[config.mk]
export PLATFORM = ihp-sg13g2
export DESIGN_NAME = adc_sequencer
export DESIGN_NICKNAME = d
export VERILOG_FILES = /design/src/rtl/adc_seq_pkg.sv /design/src/rtl/sync_2ff.sv /design/src/rtl/adc_sequencer.sv
export SDC_FILE = /design/constraint.sdc
export NUM_CORES = 1
export LEC_CHECK = 0
export BUFFER_PORTS_ARGS = -buffer_cell sg13g2_buf_2
export CAP_MARGIN = 30
export CELL_PAD_IN_SITES_DETAIL_PLACEMENT = 1
export CELL_PAD_IN_SITES_GLOBAL_PLACEMENT = 1
export CORE_UTILIZATION = 40
export CTS_BUF_LIST = sg13g2_buf_16
export CTS_CLUSTER_DIAMETER = 200
export DETAILED_ROUTE_END_ITERATION = 16
export HOLD_SLACK_MARGIN = 0.05
export PLACE_DENSITY_LB_ADDON = 0.12
export SLEW_MARGIN = 25
export SYNTH_ARGS = -nofsm -noshare
export SYNTH_HDL_FRONTEND = slang
export SYNTH_SLANG_ARGS = --single-unit
[constraint.sdc]
create_clock -name fpga_clk -period 1.2 [get_ports fpga_clk]
set_input_delay 0.06 -clock fpga_clk [delete_from_list [all_inputs] [get_ports fpga_clk]]
set_output_delay 0.06 -clock fpga_clk [all_outputs]
set_load 0.1 [all_outputs]
[src/rtl/adc_seq_pkg.sv]
// Shared types and defaults for the ADC burst sequencer.
package adc_seq_pkg;

    localparam int DATA_W_DEF = 12;
    localparam int IDX_W_DEF  = 8;

    typedef enum logic [2:0] {
        ST_IDLE       = 3'd0,
        ST_START      = 3'd1,
        ST_WAIT_READY = 3'd2,
        ST_WAIT_PERIOD = 3'd3,
        ST_DONE       = 3'd4
    } state_t;

endpackage

[src/rtl/sync_2ff.sv]
// Two-flop synchronizer bringing the asynchronous start switch into fpga_clk.
module sync_2ff (
    input  logic clk,
    input  logic rst,
    input  logic d,
    output logic q
);

    logic meta_q, meta_d;
    logic sync_q, sync_d;

    // Next values: plain shift through two stages.
    always_comb begin
        meta_d = d;
        sync_d = meta_q;
    end

    // Synchronizer flops, cleared by the asynchronous reset.
    always_ff @(posedge clk or posedge rst) begin
        if (rst) begin
            meta_q <= 1'b0;
            sync_q <= 1'b0;
        end else begin
            meta_q <= meta_d;
            sync_q <= sync_d;
        end
    end

    assign q = sync_q;

endmodule

[src/rtl/adc_sequencer.sv]
// ADC burst sequencer: issues periodic conversion requests to an ADC serial
// driver, captures returned samples and reports overrun/timeout conditions.
// Optional macro ADC_SEQ_TIMEOUT_EN enables the adc_ready timeout watchdog;
// without it WAIT_READY waits indefinitely and timeout_err stays 0.
//
// Handshake: adc_start is a one-cycle request, only issued while adc_busy is
// low; adc_ready is a one-cycle pulse qualifying adc_data and is only honoured
// in WAIT_READY. sample_valid is a one-cycle strobe for sample_out and
// sample_index; there is no backpressure.
module adc_sequencer
    import adc_seq_pkg::*;
#(
    parameter int DATA_W         = DATA_W_DEF,
    parameter int SAMPLE_PERIOD  = 100,
    parameter int BURST_LEN      = 16,
    parameter int IDX_W          = IDX_W_DEF,
    parameter int TIMEOUT_CYCLES = 1024
) (
    input  logic              fpga_clk,
    input  logic              button_rst,
    input  logic              start_switch,
    output logic              adc_start,
    input  logic              adc_busy,
    input  logic              adc_ready,
    input  logic [DATA_W-1:0] adc_data,
    output logic              sample_valid,
    output logic [DATA_W-1:0] sample_out,
    output logic [IDX_W-1:0]  sample_index,
    output logic              burst_done,
    output logic              overrun,
    output logic              timeout_err,
    output logic [2:0]        dbg_state
);

    localparam int PCNT_W = $clog2(SAMPLE_PERIOD + 1);
    localparam int BCNT_W = (BURST_LEN > 0) ? $clog2(BURST_LEN + 1) : 1;

    state_t              state_q, state_d;
    logic                sw_sync;
    logic                sw_prev_q, sw_prev_d;
    logic [PCNT_W-1:0]   pcnt_q, pcnt_d;
    logic [BCNT_W-1:0]   bcnt_q, bcnt_d;
    logic [IDX_W-1:0]    idx_q, idx_d;
    logic                adc_start_q, adc_start_d;
    logic                sample_valid_q, sample_valid_d;
    logic [DATA_W-1:0]   sample_out_q, sample_out_d;
    logic [IDX_W-1:0]    sample_index_q, sample_index_d;
    logic                burst_done_q, burst_done_d;
    logic                overrun_q, overrun_d;
    logic                timeout_q, timeout_d;
    logic                want_issue;
    logic                sw_rise;
    logic                period_done;
    logic                last_sample;
`ifdef ADC_SEQ_TIMEOUT_EN
    localparam int TCNT_W = $clog2(TIMEOUT_CYCLES + 1);
    logic [TCNT_W-1:0]   tcnt_q, tcnt_d;
`endif

    sync_2ff u_sync (
        .clk (fpga_clk),
        .rst (button_rst),
        .d   (start_switch),
        .q   (sw_sync)
    );

    assign sw_rise     = sw_sync & ~sw_prev_q;
    assign period_done = (pcnt_q == '0);
    assign last_sample = (BURST_LEN != 0) && (bcnt_q == BCNT_W'(BURST_LEN - 1));

    // Next-state and output logic; the period counter free-runs down to zero
    // after each adc_start and a conversion is requested via want_issue.
    always_comb begin
        state_d        = state_q;
        sw_prev_d      = sw_sync;
        pcnt_d         = period_done ? pcnt_q : pcnt_q - 1'b1;
        bcnt_d         = bcnt_q;
        idx_d          = idx_q;
        adc_start_d    = 1'b0;
        sample_valid_d = 1'b0;
        sample_out_d   = sample_out_q;
        sample_index_d = sample_index_q;
        burst_done_d   = (state_q == ST_DONE) && sample_valid_q;
        overrun_d      = overrun_q;
        timeout_d      = timeout_q;
        want_issue     = 1'b0;
`ifdef ADC_SEQ_TIMEOUT_EN
        tcnt_d         = tcnt_q;
`endif

        case (state_q)
            ST_IDLE: begin
                if (sw_rise) begin
                    overrun_d  = 1'b0;
                    timeout_d  = 1'b0;
                    bcnt_d     = '0;
                    idx_d      = '0;
                    want_issue = 1'b1;
                end
            end
            ST_START: begin
                if (!sw_sync) begin
                    state_d = ST_IDLE;
                end else begin
                    want_issue = 1'b1;
                end
            end
            ST_WAIT_READY: begin
                if (adc_ready) begin
                    sample_valid_d = 1'b1;
                    sample_out_d   = adc_data;
                    sample_index_d = idx_q;
                    idx_d          = idx_q + 1'b1;
                    bcnt_d         = bcnt_q + 1'b1;
                    if (last_sample) begin
                        state_d = ST_DONE;
                    end else if (!sw_sync) begin
                        state_d = ST_IDLE;
                    end else if (period_done) begin
                        want_issue = 1'b1;
                    end else begin
                        state_d = ST_WAIT_PERIOD;
                    end
                end else begin
                    if (period_done) begin
                        overrun_d = 1'b1;
                    end
`ifdef ADC_SEQ_TIMEOUT_EN
                    if (tcnt_q == TCNT_W'(TIMEOUT_CYCLES - 1)) begin
                        timeout_d = 1'b1;
                        state_d   = ST_IDLE;
                    end else begin
                        tcnt_d = tcnt_q + 1'b1;
                    end
`endif
                end
            end
            ST_WAIT_PERIOD: begin
                if (!sw_sync) begin
                    state_d = ST_IDLE;
                end else if (period_done) begin
                    want_issue = 1'b1;
                end
            end
            ST_DONE: begin
                if (!sw_sync) begin
                    state_d = ST_IDLE;
                end
            end
            default: begin
                state_d = ST_IDLE;
            end
        endcase

        if (want_issue) begin
            if (!adc_busy) begin
                adc_start_d = 1'b1;
                pcnt_d      = PCNT_W'(SAMPLE_PERIOD - 1);
                state_d     = ST_WAIT_READY;
`ifdef ADC_SEQ_TIMEOUT_EN
                tcnt_d      = '0;
`endif
            end else begin
                state_d = ST_START;
            end
        end
    end

    // State, counters and registered outputs; reset discards any pending sample.
    always_ff @(posedge fpga_clk or posedge button_rst) begin
        if (button_rst) begin
            state_q        <= ST_IDLE;
            sw_prev_q      <= 1'b0;
            pcnt_q         <= '0;
            bcnt_q         <= '0;
            idx_q          <= '0;
            adc_start_q    <= 1'b0;
            sample_valid_q <= 1'b0;
            sample_out_q   <= '0;
            sample_index_q <= '0;
            burst_done_q   <= 1'b0;
            overrun_q      <= 1'b0;
            timeout_q      <= 1'b0;
`ifdef ADC_SEQ_TIMEOUT_EN
            tcnt_q         <= '0;
`endif
        end else begin
            state_q        <= state_d;
            sw_prev_q      <= sw_prev_d;
            pcnt_q         <= pcnt_d;
            bcnt_q         <= bcnt_d;
            idx_q          <= idx_d;
            adc_start_q    <= adc_start_d;
            sample_valid_q <= sample_valid_d;
            sample_out_q   <= sample_out_d;
            sample_index_q <= sample_index_d;
            burst_done_q   <= burst_done_d;
            overrun_q      <= overrun_d;
            timeout_q      <= timeout_d;
`ifdef ADC_SEQ_TIMEOUT_EN
            tcnt_q         <= tcnt_d;
`endif
        end
    end

    assign adc_start    = adc_start_q;
    assign sample_valid = sample_valid_q;
    assign sample_out   = sample_out_q;
    assign sample_index = sample_index_q;
    assign burst_done   = burst_done_q;
    assign overrun      = overrun_q;
    assign timeout_err  = timeout_q;
    assign dbg_state    = state_q;

endmodule

==> flow_metrics.py <==
metrics = {
    "run_status": {
        "status": "finished, final reports clean",
    },
    "worst_setup_path": {
        "worstPathRequired_ns": 1.24,
        "start_kind": "flop",
        "end_kind": "flop",
        "cpMaxStageDelayCell": "dfrbpq_1",
        "cp_max_fo": 4,
        "crit_top_cell": "o21ai_1",
        "worstPathCellList": "nand3_1, nor3_1, o21ai_1, buf_1, or2_2, o21ai_1, mux2_1",
        "arrival_ns": 1.24,
        "slowest_delay_ns": 0.21,
        "critPathKind": "reg2reg",
    },
    "final_layout": {
        "drive_above_1_share": 0.2347,
        "antennaDiodeCount": 0,
        "multiInputGateArea_um2": 1473,
        "seq_area_um2": 2459,
        "final_nets": 307,
        "design_area_um2": 5137,
        "syn2layout_area_growth_pct": 27.81,
        "fill_cells": 638,
    },
    "sta": {
        "finalCritPeriodShare": 0.9957,
        "layout_min_cycle_time_ns": 1.195,
        "setup_violations": 0,
        "clock_skew_ns": 0.002890,
        "drv_fanout": 0,
        "slew_headroom": 0.9067,
        "worst_pin_slew_ns": 0.2338,
        "hold_viol_final": 0,
        "drv_slew": 0,
        "max_freq_mhz": 836.9,
        "rsz0062_at_grt": "true",
        "finalSetupTns_ns": 0,
    },
    "clock_network": {
        "cts_buffer_depth": 2,
        "htree_levels": 3,
        "root_buffer": "buf_16",
        "cts_tree": "done",
        "cts.sinks": 50,
        "cts_buffers": 9,
        "clk_pin_slew_ns": 0.02,
        "clk_latency_ns": 0.16,
    },
    "yosys": {
        "synth_top_area_frac": 0.6095,
        "netlist_area_um2": 4019,
        "synth.avg_cell_area_um2": 19.70,
        "yosysTopAreaCell": "dfrbpq_1",
        "postSynthCellCount": 204,
        "ys_seq_elements": 50,
        "ys_types": 29,
        "ys_warn_count": 1,
        "syn_nets": 221,
        "synth.top_cells.by_area": "dfrbpq_1, mux2_1, o21ai_1",
        "yosysSeqAreaShare": 0.6095,
    },
    "placement": {
        "io_buffers": 43,
        "place_congestion": 0.5116,
        "place_area_um2": 4632,
        "hpwl_um": 5821,
    },
    "grt": {
        "grt_max_degree": 9,
        "antenna_found_initial": 0,
        "grt_pass1_wl_um": 12280,
        "grt_use_total": 0.06101,
        "globalRoute.totalOverflow": 0,
        "grt_pass1_vias": 1903,
    },
    "floorplan": {
        "dieArea_um2": 18290,
        "initial_core_util": 0.4096,
        "pin_count": 45,
        "coreArea_um2": 9812,
        "tap_cells": 0,
        "die_w_um": 135.2,
        "die_y_um": 135.2,
        "rows": 26,
    },
    "routing": {
        "num_vias": 1773,
        "via_per_inst": 6.031,
        "drt_wl_total_um": 7644,
        "drc": 0,
        "ant_nets": 0,
        "drt_iter0_drc": 80,
        "dr.pass1.iters": 4,
        "wire_per_inst_um": 26.00,
    },
    "pwr": {
        "power_mw": 6.774,
        "p_leak_nw": 299.2,
        "ir_drop_uv": 10810,
        "p_per_area_nw_per_um2": 1319,
    },
    "flow_run": {
        "maxCapViolations": 0,
    },
    "hold_path": {
        "min_path_type": "in2reg",
    },
}
==> layer usage <==
layer	vias to the layer above	global-route usage	wire length, um
Metal1	935	-	-
Metal2	820	0.1590	4221
Metal3	18	0.09264	3360
Metal4	0	0	62
Metal5	-	0	0
==> state kept, by name, indices dropped and copies added, names as in the netlist <==
register and count:
adc_start 1, bcnt_q 5, burst_done 1, dbg_state 3, idx_q 8, overrun 1
pcnt_q 7, sample_index 8, sample_out 12, sample_valid 1, sw_prev_q 1, u_sync.meta_q 1
u_sync.q 1
==> logic make-up after synthesis <==
kind of cell	synth area share
DFF	0.6095
xor gates and xnor gates	0.007224
buffers and inverters	0.02709
other	0.001806
and+or+nand+nor	0.1490
muxes	0.09029
AOI/OAI and AO/OA	0.1151
==> placed cells by master (no fill, tap or decap), drive strengths merged <==
master / instances
dlygate4sd3: 1
or2: 4
buf: 91
o21ai: 34
nand2: 16
and2: 2
nand3b: 3
nor2: 14
a22oi: 1
nor3: 4
nor2b: 2
tielo: 1
nand2b: 4
mux2: 20
a21o: 3
a221oi: 1
or3: 2
and3: 3
nand4: 2
a21oi: 10
nand3: 8
nor4: 1
xor2: 1
or4: 1
xnor2: 1
dfrbpq: 50
inv: 14
==> metrics by stage <==
stage	setup slack [ns]	hold WS, ns	instances	utilization
after global placement	0.07074	0.1536	274	0.4721
final	0.005107	0.08785	294	0.5235
after detailed placement	0.02221	0.1536	274	0.4721
after global routing	-0.1709	0.08030	294	0.5235
after CTS	0.005827	0.07757	290	0.5187
after floorplan	-0.07242	0.09223	204	-
==> report_power, final <==
part / internal, mW / switching [mW] / total, mW
Combinational: 0.627 / 1.51 / 2.13
Sequential: 2.86 / 0.164 / 3.03
Clock: 1.10 / 0.508 / 1.61
Total: 4.59 / 2.18 / 6.77
==> Yosys cell counts, drive strengths merged <==
master and instances:
nand3 8, nor2b 2, nor3 4, nor4 1, dfrbpq 50, tielo 1, nand2b 4, or3 2
and3 3, o21ai 34, or4 1, nand4 2, or2 4, inv 8, a221oi 1, nor2 14
a22oi 1, mux2 20, nand2 16, nand3b 3, a21o 3, and2 2, a21oi 10, buf 8
xnor2 1, xor2 1
==> repair_timing <==
action,4_1_cts,5_1_grt
gates resized for setup,0,6
hold buffers,1,0
setup buffers,0,4
endpoints found under the setup margin,0,16
hold endpoints to repair,1,0
==> worst max-delay path, delay by kind of cell (launching register included) <==
| kind | cells | cell delay, ns |
|---|---|---|
| AND/OR/NAND/NOR | 3 | 0.40 |
| AO/OA/AOI/OAI | 2 | 0.26 |
| flip-flops | 1 | 0.21 |
| multiplexers | 1 | 0.11 |
| buffers and inverters | 1 | 0.10 |
==> area by class of cell <==
cell class | count | area share
Tie cell | 1 | 0.001413
Multi-Input combinational cell | 137 | 0.2868
Sequential cell | 50 | 0.4786
Clock buffer | 9 | 0.07948
Inverter | 8 | 0.008831
Timing Repair Buffer | 83 | 0.1385
Clock inverter | 6 | 0.006358
==> final timing paths <==
kind,start,to,slack (ns),depth (start not counted)
max,bcnt_q[2],dbg_state[1],0.005,7
min,adc_data[11],sample_out[11],0.09,2
max reg2reg,bcnt_q[2],dbg_state[1],0.005,7
min reg2reg,u_sync.meta_q,u_sync.q,0.19,0
max in group asynchronous,button_rst,sample_index[4],0.68,3
min in group asynchronous,button_rst,sample_out[11],0.35,3
(Power assumes the default switching activity.)
